[config.mk]
export PLATFORM = ihp-sg13g2
export DESIGN_NAME = mem_arbiter_flat
export DESIGN_NICKNAME = d
export VERILOG_FILES = /design/src/rtl/mem_arbiter_if.sv /design/src/rtl/mem_arbiter.sv /design/src/flat_wrapper.sv
export SDC_FILE = /design/constraint.sdc
export NUM_CORES = 1
export LEC_CHECK = 0
export CORE_ASPECT_RATIO = 0.5
export CORE_MARGIN = 17
export CORE_UTILIZATION = 45
export DETAILED_ROUTE_END_ITERATION = 16
export DONT_BUFFER_PORTS = 1
export SLEW_MARGIN = 20
export SYNTH_ARGS = -nofsm -noshare
export SYNTH_HDL_FRONTEND = slang
export SYNTH_SLANG_ARGS = --single-unit
[constraint.sdc]
create_clock -name clk -period 1.8 [get_ports clk]
set_clock_uncertainty 0.2 [all_clocks]
set_input_delay 0.09 -clock clk [delete_from_list [all_inputs] [get_ports clk]]
set_output_delay 0.09 -clock clk [all_outputs]
set_load 0.02 [all_outputs]
[src/rtl/mem_arbiter_if.sv]
`default_nettype none
// ============================================================================
// Module      : mem_arbiter_if
// Description : Requester and memory-side signal bundle for mem_arbiter.
// Revision    : 1.0 - initial release
// ============================================================================
interface mem_arbiter_if #(
    parameter int N_REQ  = 2,
    parameter int CTRL_W = 4,
    parameter int WORD_W = 32
);
    logic [N_REQ-1:0]          req;
    logic [N_REQ*CTRL_W-1:0]   req_ctrl;
    logic [N_REQ*WORD_W-1:0]   req_addr;
    logic [N_REQ*WORD_W-1:0]   req_din;
    logic [N_REQ-1:0]          lock;
    logic [N_REQ-1:0]          ready;
    logic [WORD_W-1:0]         rdata;
    logic [$clog2(N_REQ)-1:0]  gnt_id;
    logic                      busy;
    logic [CTRL_W-1:0]         mem_ctrl;
    logic [WORD_W-1:0]         mem_addr;
    logic [WORD_W-1:0]         mem_din;
    logic [WORD_W-1:0]         mem_dout;

    modport slave (
        input  req, req_ctrl, req_addr, req_din, lock, mem_dout,
        output ready, rdata, gnt_id, busy, mem_ctrl, mem_addr, mem_din
    );

    modport master (
        output req, req_ctrl, req_addr, req_din, lock, mem_dout,
        input  ready, rdata, gnt_id, busy, mem_ctrl, mem_addr, mem_din
    );
endinterface
`default_nettype wire

[src/rtl/mem_arbiter.sv]
`default_nettype none
// ============================================================================
// Module      : mem_arbiter
// Description : Round-robin arbiter sharing one fixed-latency memory port;
//               optional grant lock for atomic RMW when MEM_ARB_LOCK_EN is defined.
// Revision    : 1.0 - initial release
// ============================================================================
module mem_arbiter #(
    parameter int N_REQ       = 2,
    parameter int MEM_LATENCY = 1,
    parameter int CTRL_W      = 4,
    parameter int WORD_W      = 32
) (
    input  logic          clk,
    input  logic          rst,
    mem_arbiter_if.slave  bus
);
    localparam int                  c_ID_W  = $clog2(N_REQ);
    localparam int                  c_CNT_W = $clog2(MEM_LATENCY + 1);
    localparam logic [c_CNT_W-1:0]  c_LAST  = c_CNT_W'(MEM_LATENCY);
    localparam logic [c_ID_W:0]     c_N     = (c_ID_W + 1)'(N_REQ);

    typedef enum logic [0:0] {
        S_IDLE   = 1'b0,
        S_ACCESS = 1'b1
    } state_t;

    state_t               r_state, w_state_nxt;
    logic [c_ID_W-1:0]    r_rr, w_rr_nxt;
    logic [c_ID_W-1:0]    r_gnt, w_gnt_nxt;
    logic [c_CNT_W-1:0]   r_cnt, w_cnt_nxt;
    logic                 r_busy, w_busy_nxt;
    logic                 r_relock, w_relock_nxt;
    logic [CTRL_W-1:0]    r_mem_ctrl, w_mem_ctrl_nxt;
    logic [WORD_W-1:0]    r_mem_addr, w_mem_addr_nxt;
    logic [WORD_W-1:0]    r_mem_din, w_mem_din_nxt;

    logic [2*N_REQ-1:0]   w_req_dbl;
    logic [N_REQ-1:0]     w_req_rot;
    logic [c_ID_W-1:0]    w_off;
    logic [c_ID_W:0]      w_sum;
    logic [c_ID_W-1:0]    w_rr_winner;
    logic [c_ID_W-1:0]    w_winner;
    logic                 w_any;
    logic                 w_hold;
    logic                 w_lock_sel;
    logic                 w_done;
    logic [CTRL_W-1:0]    w_sel_ctrl;
    logic [WORD_W-1:0]    w_sel_addr;
    logic [WORD_W-1:0]    w_sel_din;

`ifdef MEM_ARB_LOCK_EN
    assign w_lock_sel = bus.lock[r_gnt];
`else
    logic w_lock_unused;
    assign w_lock_sel    = 1'b0;
    assign w_lock_unused = ^bus.lock;
`endif

    // Rotate so bit k of w_req_rot is requester (rr+1+k) mod N_REQ.
    assign w_req_dbl = {bus.req, bus.req} >> ({1'b0, r_rr} + (c_ID_W + 1)'(1));
    assign w_req_rot = w_req_dbl[N_REQ-1:0];
    assign w_any     = |bus.req;

    always_comb begin
        w_off = '0;
        for (int i = N_REQ - 1; i >= 0; i--) begin
            if (w_req_rot[i]) w_off = c_ID_W'(i);
        end
    end

    assign w_sum       = {1'b0, r_rr} + {1'b0, w_off} + (c_ID_W + 1)'(1);
    assign w_rr_winner = (w_sum >= c_N) ? c_ID_W'(w_sum - c_N) : c_ID_W'(w_sum);
    assign w_hold      = r_relock & bus.req[r_gnt];
    assign w_winner    = w_hold ? r_gnt : w_rr_winner;

    always_comb begin
        w_sel_ctrl = '0;
        w_sel_addr = '0;
        w_sel_din  = '0;
        for (int i = 0; i < N_REQ; i++) begin
            if (w_winner == c_ID_W'(i)) begin
                w_sel_ctrl = bus.req_ctrl[i*CTRL_W +: CTRL_W];
                w_sel_addr = bus.req_addr[i*WORD_W +: WORD_W];
                w_sel_din  = bus.req_din[i*WORD_W +: WORD_W];
            end
        end
    end

    assign w_done = (r_state == S_ACCESS) && (r_cnt == c_LAST);

    always_comb begin
        w_state_nxt    = r_state;
        w_rr_nxt       = r_rr;
        w_gnt_nxt      = r_gnt;
        w_cnt_nxt      = r_cnt;
        w_busy_nxt     = r_busy;
        w_relock_nxt   = r_relock;
        w_mem_ctrl_nxt = r_mem_ctrl;
        w_mem_addr_nxt = r_mem_addr;
        w_mem_din_nxt  = r_mem_din;
        case (r_state)
            S_IDLE: begin
                w_relock_nxt   = 1'b0;
                w_mem_ctrl_nxt = '0;
                w_mem_addr_nxt = '0;
                w_mem_din_nxt  = '0;
                if (w_any) begin
                    w_state_nxt    = S_ACCESS;
                    w_gnt_nxt      = w_winner;
                    w_cnt_nxt      = '0;
                    w_busy_nxt     = 1'b1;
                    w_mem_ctrl_nxt = w_sel_ctrl;
                    w_mem_addr_nxt = w_sel_addr;
                    w_mem_din_nxt  = w_sel_din;
                    // A locked re-grant does not advance the fairness pointer.
                    if (!w_hold) w_rr_nxt = w_winner;
                end
            end
            S_ACCESS: begin
                if (w_done) begin
                    w_state_nxt    = S_IDLE;
                    w_busy_nxt     = 1'b0;
                    w_mem_ctrl_nxt = '0;
                    w_mem_addr_nxt = '0;
                    w_mem_din_nxt  = '0;
                    w_relock_nxt   = w_lock_sel & bus.req[r_gnt];
                end else begin
                    w_cnt_nxt = r_cnt + c_CNT_W'(1);
                end
            end
            default: w_state_nxt = S_IDLE;
        endcase
    end

    always_ff @(posedge clk or posedge rst) begin
        if (rst) begin
            r_state    <= S_IDLE;
            r_rr       <= c_ID_W'(N_REQ - 1);
            r_gnt      <= '0;
            r_cnt      <= '0;
            r_busy     <= 1'b0;
            r_relock   <= 1'b0;
            r_mem_ctrl <= '0;
            r_mem_addr <= '0;
            r_mem_din  <= '0;
        end else begin
            r_state    <= w_state_nxt;
            r_rr       <= w_rr_nxt;
            r_gnt      <= w_gnt_nxt;
            r_cnt      <= w_cnt_nxt;
            r_busy     <= w_busy_nxt;
            r_relock   <= w_relock_nxt;
            r_mem_ctrl <= w_mem_ctrl_nxt;
            r_mem_addr <= w_mem_addr_nxt;
            r_mem_din  <= w_mem_din_nxt;
        end
    end

    assign bus.ready    = w_done ? (N_REQ'(1) << r_gnt) : '0;
    assign bus.rdata    = w_done ? bus.mem_dout : '0;
    assign bus.gnt_id   = r_gnt;
    assign bus.busy     = r_busy;
    assign bus.mem_ctrl = r_mem_ctrl;
    assign bus.mem_addr = r_mem_addr;
    assign bus.mem_din  = r_mem_din;
endmodule
`default_nettype wire

[src/flat_wrapper.sv]
// flat-port wrapper written by rule: the top's interface ports become plain ports
module mem_arbiter_flat 
#(
    parameter int N_REQ       = 2,
    parameter int MEM_LATENCY = 1,
    parameter int CTRL_W      = 4,
    parameter int WORD_W      = 32
)
  (clk, rst, bus_req, bus_req_ctrl, bus_req_addr, bus_req_din, bus_lock, bus_mem_dout, bus_ready, bus_rdata, bus_gnt_id, bus_busy, bus_mem_ctrl, bus_mem_addr, bus_mem_din);
  mem_arbiter_if #(.N_REQ(N_REQ), .CTRL_W(CTRL_W), .WORD_W(WORD_W)) bus_i ();
  input  logic clk;
  input  logic rst;
  input wire logic [$bits(bus_i.req)-1:0] bus_req;
  input wire logic [$bits(bus_i.req_ctrl)-1:0] bus_req_ctrl;
  input wire logic [$bits(bus_i.req_addr)-1:0] bus_req_addr;
  input wire logic [$bits(bus_i.req_din)-1:0] bus_req_din;
  input wire logic [$bits(bus_i.lock)-1:0] bus_lock;
  input wire logic [$bits(bus_i.mem_dout)-1:0] bus_mem_dout;
  output wire logic [$bits(bus_i.ready)-1:0] bus_ready;
  output wire logic [$bits(bus_i.rdata)-1:0] bus_rdata;
  output wire logic [$bits(bus_i.gnt_id)-1:0] bus_gnt_id;
  output wire logic [$bits(bus_i.busy)-1:0] bus_busy;
  output wire logic [$bits(bus_i.mem_ctrl)-1:0] bus_mem_ctrl;
  output wire logic [$bits(bus_i.mem_addr)-1:0] bus_mem_addr;
  output wire logic [$bits(bus_i.mem_din)-1:0] bus_mem_din;
  assign bus_i.req = bus_req;
  assign bus_i.req_ctrl = bus_req_ctrl;
  assign bus_i.req_addr = bus_req_addr;
  assign bus_i.req_din = bus_req_din;
  assign bus_i.lock = bus_lock;
  assign bus_i.mem_dout = bus_mem_dout;
  assign bus_ready = bus_i.ready;
  assign bus_rdata = bus_i.rdata;
  assign bus_gnt_id = bus_i.gnt_id;
  assign bus_busy = bus_i.busy;
  assign bus_mem_ctrl = bus_i.mem_ctrl;
  assign bus_mem_addr = bus_i.mem_addr;
  assign bus_mem_din = bus_i.mem_din;
  mem_arbiter #(.N_REQ(N_REQ), .MEM_LATENCY(MEM_LATENCY), .CTRL_W(CTRL_W), .WORD_W(WORD_W)) u_core (.clk(clk), .rst(rst), .bus(bus_i));
endmodule
==> run_summary.xml, run 1 <==
<?xml version="1.0" encoding="UTF-8"?>
<metrics>
  <group name="clock_network">
    <metric name="cts_tree" unit="">done</metric>
    <metric name="clock_tree.htree_level_count" unit="">4</metric>
    <metric name="clock_latency" unit="ns">0.29</metric>
    <metric name="cts_sinks" unit="">73</metric>
    <metric name="cts_made_buffers" unit="">17</metric>
    <metric name="cts_setup_buffers" unit="">0</metric>
    <metric name="ctsLongestPathBuffers" unit="">2</metric>
    <metric name="clk_transition_reported_paths" unit="ns">0.03</metric>
    <metric name="clockRootBuffer" unit="">buf_8</metric>
  </group>
  <group name="worst_setup_path">
    <metric name="crit_family" unit="">buffers and inverters</metric>
    <metric name="worst_setup_path_end_kind" unit="">register</metric>
    <metric name="crit_buf_inv" unit="">4</metric>
    <metric name="critical_path.cell_chain" unit="">nor2b_1 &gt; buf_2 &gt; buf_2 &gt; buf_1 &gt; nand3_1 &gt; nand3_1 &gt; dlygate4sd3_1</metric>
    <metric name="setup.worst_path.start_class" unit="">register</metric>
    <metric name="worst-path-max-fanout" unit="">8</metric>
    <metric name="worst_path_max_delay_cell" unit="">dlygate4sd3_1</metric>
    <metric name="max_stage_delay" unit="ns">0.37</metric>
    <metric name="endpoint_required_time_on_the_critical_path" unit="ns">1.77</metric>
    <metric name="worst-endpoint-arrival" unit="ns">1.64</metric>
    <metric name="path_class" unit="">reg2reg</metric>
  </group>
  <group name="sta">
    <metric name="setup_viol_count_final" unit="">0</metric>
    <metric name="worst_slew_margin_rel" unit="">0.9055</metric>
    <metric name="maxClockFrequency" unit="GHz">0.5977</metric>
    <metric name="report.final.slew_viol_count" unit="">0</metric>
    <metric name="timing_worst_slew_pin_value" unit="ns">0.2369</metric>
    <metric name="hold_violations" unit="">0</metric>
    <metric name="fanout_violations" unit="">1</metric>
    <metric name="final_min_period_over_clock_period" unit="">0.9295</metric>
    <metric name="post-route-min-period" unit="ns">1.673</metric>
    <metric name="fin_setup_tns" unit="ns">0</metric>
    <metric name="final.setup.worst_slack" unit="ns">0.1270</metric>
  </group>
  <group name="logic_synthesis">
    <metric name="yosys.area.top_type" unit="">dfrbpq_1</metric>
    <metric name="synthDominantCellAreaShare" unit="">0.5064</metric>
    <metric name="yosys_register_bits" unit="">73</metric>
    <metric name="yosys-top-cells-area" unit="">dfrbpq_1 (51%), nand3_1 (26%), nand2_1 (7.1%), buf_8 (6.3%), and2_1 (4.5%)</metric>
    <metric name="synthCells" unit="">440</metric>
    <metric name="sequential_area_share_after_synthesis" unit="">0.5064</metric>
    <metric name="synth-warning-count" unit="">1</metric>
    <metric name="synth_top_cells_by_count" unit="">nand3_1 (204), dfrbpq_1 (73), nand2_1 (69)</metric>
    <metric name="most_repeated_cell_in_the_gate_level_netlist_after_synthesis" unit="">nand3_1</metric>
    <metric name="netlist_area" unit="mm^2">0.007062</metric>
    <metric name="yosys.cell_types.count" unit="">16</metric>
    <metric name="synth.net_count" unit="">614</metric>
    <metric name="post_synth.cell_area_avg" unit="um^2">16.05</metric>
    <metric name="synth_ff_type" unit="">dfrbpq_1</metric>
  </group>
  <group name="floorplan">
    <metric name="core_area" unit="mm^2">0.01469</metric>
    <metric name="initial_utilization" unit="">0.4807</metric>
    <metric name="die_x" unit="um">211.2</metric>
    <metric name="n_tap_cell" unit="">0</metric>
    <metric name="top_level_ports" unit="">278</metric>
    <metric name="fp.dieH" unit="um">122.6</metric>
    <metric name="design.die.area" unit="mm^2">0.02588</metric>
    <metric name="fp-row-count" unit="">22</metric>
  </group>
  <group name="place">
    <metric name="numPortBuffers" unit="">0</metric>
    <metric name="dpl.hpwl" unit="mm">15.32</metric>
    <metric name="gp_routability_congestion" unit="">0.5610</metric>
    <metric name="dp_slack" unit="ns">0.3963</metric>
  </group>
  <group name="pwr">
    <metric name="vdd.ir_drop.worst" unit="uV">11670</metric>
    <metric name="share_seq_of_total_power" unit="">0.478</metric>
    <metric name="share_comb_of_total_power" unit="">0.282</metric>
    <metric name="power_density" unit="mW/mm^2">776.0</metric>
    <metric name="p_sw_frac" unit="">0.2906</metric>
    <metric name="power_frac_clock" unit="">0.240</metric>
    <metric name="power.static_leakage" unit="nW">386.7</metric>
    <metric name="cell_internal_pwr" unit="mW">5.585</metric>
    <metric name="power.net_switching" unit="mW">2.288</metric>
  </group>
  <group name="grt">
    <metric name="grt_util_all_layers" unit="">0.1014</metric>
    <metric name="global_route.overflow_total" unit="">0</metric>
    <metric name="grt-busiest-layer" unit="">Metal2</metric>
    <metric name="maximum_number_of_pins_on_one_net_before_global_route_repair" unit="">17</metric>
    <metric name="via_count_of_the_first_global_routing_pass" unit="">3805</metric>
    <metric name="grt_antenna_before_repair" unit="">0</metric>
    <metric name="grtUsagemetal2" unit="">0.2615</metric>
    <metric name="global_route_wire_length_before_repair" unit="mm">29.60</metric>
    <metric name="grt.metal4_usage" unit="">0</metric>
    <metric name="global_route.usage.metal3" unit="">0.1561</metric>
  </group>
  <group name="route">
    <metric name="metal2Wirelength" unit="mm">11.76</metric>
    <metric name="route.metal3.wl" unit="mm">9.041</metric>
    <metric name="first_iter_violations" unit="">223</metric>
    <metric name="detailedRoute.firstPassIterationCount" unit="">4</metric>
    <metric name="route.metal4.wl" unit="um">712</metric>
    <metric name="vias" unit="">3982</metric>
    <metric name="avgViaCountPerCell" unit="">6.202</metric>
    <metric name="detail-route-antenna-nets" unit="">0</metric>
    <metric name="wl_per_instance" unit="um">33.51</metric>
    <metric name="drt_wl_total" unit="mm">21.51</metric>
    <metric name="drcViolationCount" unit="">0</metric>
  </group>
  <group name="cells_and_area">
    <metric name="drive_gt1_frac" unit="">0.04984</metric>
    <metric name="antenna_cells" unit="">0</metric>
    <metric name="finalNetCount" unit="">811</metric>
    <metric name="num-fill-cells" unit="">656</metric>
    <metric name="area_growth_syn_to_layout" unit="%">43.68</metric>
  </group>
  <group name="outcome">
    <metric name="violations" unit="">fanout limit</metric>
    <metric name="status" unit="">finished with violations</metric>
  </group>
  <group name="hold_path">
    <metric name="hold_class" unit="">in2reg</metric>
  </group>
  <group name="run">
    <metric name="max_cap_violations" unit="">0</metric>
  </group>
</metrics>
-- final timing paths --
kind / start / end / slack (ns) / depth (start not counted)
max in group asynchronous: rst / u_core.r_cnt / 0.66 / 4
min in group asynchronous: rst / u_core.bus.mem_addr[16] / 0.31 / 2
worst max register to register: u_core.r_state / u_core.bus.mem_addr[1] / 0.13 / 7
worst min-delay path: bus_req[0] / u_core.bus.gnt_id / 0.02 / 4
worst min register to register: u_core.r_rr / u_core.r_rr / 0.11 / 1
worst max-delay path: u_core.r_state / u_core.bus.mem_addr[1] / 0.13 / 7
-- cell type report --
cell class / count / area [um^2] / share of cell area
Sequential cell: 73 / 3576 / 0.3525
Timing Repair Buffer: 221 / 2968 / 0.2926
Multi-Input combinational cell: 321 / 2798 / 0.2758
Clock buffer: 17 / 749.3 / 0.07386
Clock inverter: 7 / 38.10 / 0.003755
Inverter: 3 / 16.33 / 0.001609
-- kinds of logic (layout without fill, tap and decap cells) --
family,Yosys count,after routing,synth area share
buffers and inverters,46,248,0.09866
AND/OR/NAND/NOR,316,316,0.3880
flip-flops,73,73,0.5064
AO/OA/AOI/OAI,5,5,0.006937
-- timing repair --
action / 4_1_cts / 5_1_grt
resized for setup: 0 / 2
hold buffers: 101 / 43
endpoints found under the hold margin: 76 / 28
setup endpoints to repair: 0 / 29
-- routing by layer --
layer,vias to the layer above,share of wire
Metal1,1971,-
Metal2,1889,0.55
Metal3,122,0.42
Metal4,0,0.033
Metal5,-,0
-- power by group through the flow --
stage	Combinational (mW)	Clock (mW)	Sequential, mW
after CTS	1.95	1.92	3.78
after detailed placement	1.43	0	3.78
after global routing	2.42	1.99	3.82
after floorplan	1.32	0	3.62
after global placement	1.40	0	3.79
final	2.22	1.89	3.76
-- layout by cell type (no fill, tap or decap), drive strengths merged --
| master | netlist | final |
|---|---|---|
| inv | 3 | 10 |
| a21o | 1 | 1 |
| nand3 | 204 | 204 |
| buf | 43 | 94 |
| nand2 | 70 | 70 |
| nand2b | 2 | 2 |
| dlygate4sd3 | 0 | 144 |
| nor2 | 2 | 2 |
| dfrbpq | 73 | 73 |
| o21ai | 2 | 2 |
| a21oi | 2 | 2 |
| and2 | 35 | 35 |
| nor2b | 3 | 3 |
-- metrics by stage --
stage / std cells / cell area (um^2) / power (mW) / utilization / hold slack (ns)
2_1_floorplan: 440 / 7062 / 4.939 / - / 0.01657
3_3_place_gp: 474 / 6998 / 5.185 / 0.4764 / 0.01845
3_5_place_dp: 474 / 6998 / 5.210 / 0.4764 / 0.02200
4_1_cts: 599 / 9435 / 7.641 / 0.6423 / -0.2807
5_1_grt: 642 / 10150 / 8.233 / 0.6907 / 0.05400
6_report: 642 / 10150 / 7.873 / 0.6907 / 0.02215
-- sequential cells by signal (all words and copies together), names as in the netlist --
register / count
u_core.r_rr: 1
u_core.bus.mem_addr: 32
u_core.bus.busy: 1
u_core.r_state: 1
u_core.bus.mem_ctrl: 4
u_core.bus.mem_din: 32
u_core.bus.gnt_id: 1
u_core.r_cnt: 1
-- worst min-delay path, stage by stage --
cell	delay, ns
nand2b_2	0.09
buf_1	0.17
nand2_1	0.07
o21ai_1	0.04
(Power assumes the default switching activity.)
==> run 2: changes to the inputs <==
- CTS_BUF_LIST: default -> sg13g2_buf_4 sg13g2_buf_8
==> run 2 against run 1 <==
Against the previous run: the flow still finishes with violations (fanout limit); global-route usage about the same; critical path depth fell by 2; power decreased by 9.4%; sequential cell count is the same; register-to-register slack got worse by 0.03 ns; sequential share of layout area rose by 1.5 points; combinational power barely moved; maximum frequency is 1.6% lower; setup slack worse by 0.027 ns; first-iteration DRC count is 12% higher; die area did not move.
==> run_summary.xml, run 2 (synthesized netlist as in run 1, its figures left out) <==
<?xml version="1.0" encoding="UTF-8"?>
<metrics>
  <group name="outcome">
    <metric name="status" unit="">finished with violations</metric>
    <metric name="violations" unit="">fanout limit</metric>
  </group>
  <group name="sta">
    <metric name="fanout_violations" unit="">1</metric>
    <metric name="maxClockFrequency" unit="GHz">0.5883</metric>
    <metric name="worst_slew_margin_rel" unit="">0.9072</metric>
    <metric name="hold_violations" unit="">0</metric>
    <metric name="timing_worst_slew_pin_value" unit="ns">0.2328</metric>
    <metric name="setup_viol_count_final" unit="">0</metric>
    <metric name="final_min_period_over_clock_period" unit="">0.9444</metric>
    <metric name="whs" unit="ns">0.01200</metric>
    <metric name="post-route-min-period" unit="ns">1.700</metric>
    <metric name="report.final.slew_viol_count" unit="">0</metric>
  </group>
  <group name="clock_network">
    <metric name="cts_tree" unit="">done</metric>
    <metric name="clock_tree.htree_level_count" unit="">4</metric>
    <metric name="clockRootBuffer" unit="">buf_8</metric>
    <metric name="ctsLongestPathBuffers" unit="">2</metric>
    <metric name="clk_transition_reported_paths" unit="ns">0.03</metric>
    <metric name="cts_sinks" unit="">73</metric>
    <metric name="cts_made_buffers" unit="">17</metric>
    <metric name="clock_latency" unit="ns">0.22</metric>
  </group>
  <group name="pwr">
    <metric name="power_density" unit="mW/mm^2">731.6</metric>
    <metric name="vdd.ir_drop.worst" unit="uV">9515</metric>
    <metric name="power.static_leakage" unit="nW">398.1</metric>
  </group>
  <group name="route">
    <metric name="drt_wl_total" unit="mm">21.39</metric>
    <metric name="vias" unit="">3928</metric>
    <metric name="avgViaCountPerCell" unit="">6.147</metric>
    <metric name="detail-route-antenna-nets" unit="">0</metric>
    <metric name="drcViolationCount" unit="">0</metric>
    <metric name="wl_per_instance" unit="um">33.48</metric>
    <metric name="first_iter_violations" unit="">250</metric>
    <metric name="detailedRoute.firstPassIterationCount" unit="">5</metric>
  </group>
  <group name="cells_and_area">
    <metric name="area_growth_syn_to_layout" unit="%">38.00</metric>
    <metric name="finish.utilization" unit="">0.6634</metric>
    <metric name="final-seq-area" unit="mm^2">0.003576</metric>
    <metric name="multiInputGateArea" unit="mm^2">0.002792</metric>
    <metric name="antenna_cells" unit="">0</metric>
    <metric name="finalNetCount" unit="">808</metric>
    <metric name="drive_gt1_frac" unit="">0.05008</metric>
    <metric name="num-fill-cells" unit="">694</metric>
    <metric name="post_layout_nonfiller_instances" unit="">639</metric>
    <metric name="post-route-cell-area" unit="mm^2">0.009745</metric>
    <metric name="mostFrequentLayoutCell" unit="">nand3_1</metric>
    <metric name="final_cell_mix" unit="">nand3_1 (204), dlygate4sd3_1 (141), dfrbpq_1 (73), nand2_1 (69), buf_1 (64)</metric>
  </group>
  <group name="grt">
    <metric name="global_route_wire_length_before_repair" unit="mm">29.65</metric>
    <metric name="via_count_of_the_first_global_routing_pass" unit="">3800</metric>
    <metric name="global_route.overflow_total" unit="">0</metric>
    <metric name="grt_util_all_layers" unit="">0.1012</metric>
    <metric name="grt_antenna_before_repair" unit="">0</metric>
    <metric name="maximum_number_of_pins_on_one_net_before_global_route_repair" unit="">17</metric>
  </group>
  <group name="hold_path">
    <metric name="hold_class" unit="">in2reg</metric>
    <metric name="worstHoldEndpoint" unit="">u_core.r_rr</metric>
    <metric name="timing.hold.worst_path_depth" unit="">4</metric>
    <metric name="hp-start" unit="">bus_req[0]</metric>
  </group>
  <group name="floorplan">
    <metric name="initial_utilization" unit="">0.4807</metric>
    <metric name="top_level_ports" unit="">278</metric>
    <metric name="fp-row-count" unit="">22</metric>
    <metric name="design.die.area" unit="mm^2">0.02588</metric>
    <metric name="core_area" unit="mm^2">0.01469</metric>
    <metric name="die_x" unit="um">211.2</metric>
    <metric name="n_tap_cell" unit="">0</metric>
    <metric name="fp.dieH" unit="um">122.6</metric>
  </group>
  <group name="worst_setup_path">
    <metric name="worst_setup_path_end_kind" unit="">register</metric>
    <metric name="path_class" unit="">reg2reg</metric>
    <metric name="critical_r2r_launch" unit="">u_core.r_rr</metric>
    <metric name="regToRegSetupSlack" unit="ns">0.10</metric>
    <metric name="setup.worst_path.start_class" unit="">register</metric>
    <metric name="reg2regPathDepth" unit="">5</metric>
    <metric name="crit-reg2reg-capture" unit="">u_core.bus.mem_din[17]</metric>
    <metric name="worst-path-max-fanout" unit="">6</metric>
    <metric name="worst-endpoint-arrival" unit="ns">1.61</metric>
    <metric name="endpoint_required_time_on_the_critical_path" unit="ns">1.71</metric>
  </group>
  <group name="place">
    <metric name="numPortBuffers" unit="">0</metric>
    <metric name="numPlacedInstances" unit="">474</metric>
    <metric name="placement.cell_area" unit="mm^2">0.006998</metric>
    <metric name="dpl.hpwl" unit="mm">15.32</metric>
    <metric name="gp_routability_congestion" unit="">0.5610</metric>
  </group>
  <group name="run">
    <metric name="max_cap_violations" unit="">0</metric>
  </group>
</metrics>
run 2: cell types whose count changed in the layout (fill, tap and decap cells not counted):
| cell | change |
|---|---|
| buf_1 | -1 |
| buf_8 | +16 |
| dlygate4sd3_1 | -3 |
| nand2b_2 | -1 |
| nand2b_1 | +1 |
| buf_16 | -16 |
| buf_2 | +1 |
run 2: what timing repair did:
action / CTS / global route
hold endpoints to repair: 76 / 24
hold buffers: 102 / 39
endpoints found under the setup margin: 0 / 33
gates resized for setup: 0 / 2
setup buffers: 0 / 0
run 2: worst max-delay path by stage:
stage | from | to | cells after the start
2_1_floorplan | rst | u_core.bus.busy | 1
3_3_place_gp | u_core.r_state | u_core.bus.mem_addr[13] | 5
3_5_place_dp | u_core.r_state | u_core.bus.mem_addr[17] | 5
4_1_cts | u_core.r_state | u_core.bus.mem_addr[17] | 6
5_1_grt | u_core.r_state | u_core.bus.mem_addr[1] | 7
6_report | u_core.r_rr | u_core.bus.mem_din[17] | 5
run 2: power by group:
part,switching (mW),total (mW),internal [mW]
Combinational,1.06,2.23,1.17
Clock,0.443,1.14,0.698
Sequential,0.671,3.76,3.09
Total,2.18,7.13,4.95
run 2: per-stage QoR:
| stage | setup TNS (ns) | worst slack, ns | power, mW |
|---|---|---|---|
| 2_1_floorplan | 0 | 0.03103 | 4.939 |
| 3_3_place_gp | 0 | 0.4153 | 5.185 |
| 5_1_grt | -0.03974 | -0.01955 | 7.487 |
| 3_5_place_dp | 0 | 0.3963 | 5.210 |
| 6_report | 0 | 0.1001 | 7.130 |
| 4_1_cts | 0 | 0.04056 | 6.901 |
run 2: layer usage:
| layer | wire (um) | GRT usage | vias to the layer above |
|---|---|---|---|
| Metal5 | 0 | 0 | - |
| Metal3 | 8984 | 0.1536 | 116 |
| Metal4 | 739 | 0.0003403 | 0 |
| Metal1 | - | - | 1959 |
| Metal2 | 11670 | 0.2635 | 1853 |
run 2: critical path: stages (launching register included):
cell	delay [ns]
dfrbpq_1	0.20
nand2b_1	0.23
nand3_1	0.10
dlygate4sd3_1	0.39
nand3_1	0.08
dlygate4sd3_1	0.39
run 2: layout make-up:
cell class,instances,share of cell area
clock buffers,17,0.04115
clock inverters,7,0.003910
inverters,3,0.001676
multi-input cells,321,0.2865
flip-flops and latches,73,0.3670
repair buffers,218,0.2998
==> run 3: changes to the inputs <==
- clock period: 1.8 -> 1.77 ns (I/O delays scaled with it)
==> run 3 against run 2 <==
Against the previous run: the run still ends with fanout limit unresolved; non-clock buffer count up 4; sequential cell count unchanged; largest power group unchanged; utilization unchanged; cell count is 0.63% higher; die area did not move; critical path depth increased by 1; sequential share of layout area is the same.
==> run_summary.xml, run 3 (synthesized netlist as in run 1, its figures left out) <==
<?xml version="1.0" encoding="UTF-8"?>
<metrics>
  <group name="floorplan">
    <metric name="fp.dieH" unit="um">122.6</metric>
    <metric name="initial_utilization" unit="">0.4807</metric>
    <metric name="fp-row-count" unit="">22</metric>
    <metric name="core_area" unit="mm^2">0.01469</metric>
    <metric name="top_level_ports" unit="">278</metric>
    <metric name="design.die.area" unit="mm^2">0.02588</metric>
    <metric name="die_x" unit="um">211.2</metric>
    <metric name="n_tap_cell" unit="">0</metric>
  </group>
  <group name="worst_setup_path">
    <metric name="endpoint_required_time_on_the_critical_path" unit="ns">1.68</metric>
    <metric name="worst-endpoint-arrival" unit="ns">1.58</metric>
    <metric name="path_class" unit="">reg2reg</metric>
    <metric name="reg2regPathDepth" unit="">6</metric>
    <metric name="critical_r2r_launch" unit="">u_core.r_rr</metric>
    <metric name="setup.worst_path.start_class" unit="">register</metric>
    <metric name="worst_setup_path_end_kind" unit="">register</metric>
    <metric name="worst-path-max-fanout" unit="">8</metric>
    <metric name="crit-reg2reg-capture" unit="">u_core.bus.mem_din[17]</metric>
    <metric name="regToRegSetupSlack" unit="ns">0.09</metric>
  </group>
  <group name="hold_path">
    <metric name="hold_class" unit="">in2async</metric>
  </group>
  <group name="grt">
    <metric name="grt_util_all_layers" unit="">0.1017</metric>
    <metric name="grtUsagemetal2" unit="">0.2632</metric>
    <metric name="via_count_of_the_first_global_routing_pass" unit="">3860</metric>
    <metric name="maximum_number_of_pins_on_one_net_before_global_route_repair" unit="">17</metric>
    <metric name="grt-busiest-layer" unit="">Metal2</metric>
    <metric name="global_route_wire_length_before_repair" unit="mm">29.72</metric>
    <metric name="grt_antenna_before_repair" unit="">0</metric>
    <metric name="global_route.overflow_total" unit="">0</metric>
    <metric name="grt.metal4_usage" unit="">0</metric>
    <metric name="global_route.usage.metal3" unit="">0.1556</metric>
  </group>
  <group name="outcome">
    <metric name="violations" unit="">fanout limit</metric>
    <metric name="status" unit="">finished with violations</metric>
  </group>
  <group name="sta">
    <metric name="timing_worst_slew_pin_value" unit="ns">0.2301</metric>
    <metric name="worst_slew_margin_rel" unit="">0.9082</metric>
    <metric name="hold_violations" unit="">0</metric>
    <metric name="final_min_period_over_clock_period" unit="">0.9472</metric>
    <metric name="grt_setup_unrepaired" unit="">false</metric>
    <metric name="fanout_violations" unit="">1</metric>
    <metric name="post-route-min-period" unit="ns">1.676</metric>
    <metric name="maxClockFrequency" unit="GHz">0.5965</metric>
    <metric name="report.final.slew_viol_count" unit="">0</metric>
    <metric name="setup_viol_count_final" unit="">0</metric>
    <metric name="fin_setup_tns" unit="ns">0</metric>
  </group>
  <group name="clock_network">
    <metric name="cts_made_buffers" unit="">17</metric>
    <metric name="cts_tree" unit="">done</metric>
    <metric name="clock_latency" unit="ns">0.22</metric>
    <metric name="ctsLongestPathBuffers" unit="">2</metric>
    <metric name="clockRootBuffer" unit="">buf_8</metric>
    <metric name="cts_sinks" unit="">73</metric>
    <metric name="clk_transition_reported_paths" unit="ns">0.03</metric>
    <metric name="cts_setup_buffers" unit="">0</metric>
    <metric name="clock_tree.htree_level_count" unit="">4</metric>
  </group>
  <group name="place">
    <metric name="placement.cell_area" unit="mm^2">0.007014</metric>
    <metric name="dpl.hpwl" unit="mm">15.60</metric>
    <metric name="gp_routability_congestion" unit="">0.5583</metric>
    <metric name="numPortBuffers" unit="">0</metric>
  </group>
  <group name="cells_and_area">
    <metric name="finalNetCount" unit="">812</metric>
    <metric name="post-route-cell-area" unit="mm^2">0.009745</metric>
    <metric name="mostFrequentLayoutCell" unit="">nand3_1</metric>
    <metric name="area_growth_syn_to_layout" unit="%">38.00</metric>
    <metric name="final_cell_mix" unit="">nand3_1 (204), dlygate4sd3_1 (140), buf_1 (74), dfrbpq_1 (73), nand2_1 (69)</metric>
    <metric name="drive_gt1_frac" unit="">0.04044</metric>
    <metric name="antenna_cells" unit="">0</metric>
  </group>
  <group name="route">
    <metric name="vias" unit="">4021</metric>
    <metric name="drcViolationCount" unit="">0</metric>
    <metric name="avgViaCountPerCell" unit="">6.253</metric>
    <metric name="detailedRoute.firstPassIterationCount" unit="">4</metric>
    <metric name="metal2Wirelength" unit="mm">11.56</metric>
    <metric name="drt_wl_total" unit="mm">21.21</metric>
    <metric name="route.metal3.wl" unit="mm">9.058</metric>
    <metric name="detail-route-antenna-nets" unit="">0</metric>
    <metric name="wl_per_instance" unit="um">32.99</metric>
    <metric name="route.metal4.wl" unit="um">591</metric>
    <metric name="first_iter_violations" unit="">226</metric>
  </group>
  <group name="pwr">
    <metric name="power.static_leakage" unit="nW">397.7</metric>
    <metric name="power_density" unit="mW/mm^2">743.2</metric>
    <metric name="vdd.ir_drop.worst" unit="uV">9850</metric>
  </group>
  <group name="run">
    <metric name="max_cap_violations" unit="">0</metric>
  </group>
</metrics>
[run 3: power breakdown]
part	total, mW	switching (mW)	internal [mW]
logic	2.27	1.08	1.19
registers	3.82	0.681	3.14
clock network	1.15	0.444	0.709
[run 3: repair_timing]
item	4_1_cts	5_1_grt
resized for setup	0	3
endpoints found under the hold margin	72	22
hold buffers	101	39
endpoints found under the setup margin	0	8
[run 3: through the flow]
step,power [mW],hold WS [ns],instances,setup WS (ns),utilization
after CTS,7.017,-0.1997,604,0.03194,0.6197
final,7.243,0.03035,643,0.09352,0.6634
after global placement,5.277,0.01816,479,0.4961,0.4775
after floorplan,5.023,0.01507,440,0.002527,-
after detailed placement,5.311,0.02045,479,0.4726,0.4775
after global routing,7.596,0.04717,643,0.004096,0.6634
[run 3: how the worst max path moves through the flow]
| stage | from | end | slack [ns] | depth (start not counted) |
|---|---|---|---|---|
| after floorplan | rst | u_core.bus.busy | 0.003 | 1 |
| after global placement | u_core.r_state | u_core.bus.mem_addr[13] | 0.50 | 6 |
| after detailed placement | u_core.r_state | u_core.bus.mem_addr[0] | 0.47 | 6 |
| after CTS | u_core.r_rr | u_core.bus.mem_din[17] | 0.03 | 6 |
| after global routing | u_core.r_state | u_core.bus.mem_din[4] | 0.004 | 6 |
| final | u_core.r_rr | u_core.bus.mem_din[17] | 0.09 | 6 |
[run 3: cell type report]
| type | count | area [um^2] |
|---|---|---|
| multi-input cells | 321 | 2789 |
| inverters | 3 | 16.33 |
| flip-flops and latches | 73 | 3576 |
| clock buffers | 17 | 401.0 |
| repair buffers | 222 | 2925 |
| clock inverters | 7 | 38.10 |
| fillers | 702 | 4944 |
[run 3: worst max-delay path, stage by stage, from the launching register on]
cell,delay [ns]
dfrbpq_1,0.20
nand2b_1,0.13
buf_2,0.15
nand3_1,0.06
dlygate4sd3_1,0.37
nand3_1,0.07
dlygate4sd3_1,0.38
[run 3: metal layers]
metal   vias to the layer above  part of all wire
Metal5                        -                 0
Metal4                        0             0.028
Metal3                      112              0.43
Metal2                     1938              0.55
Metal1                     1971                 -
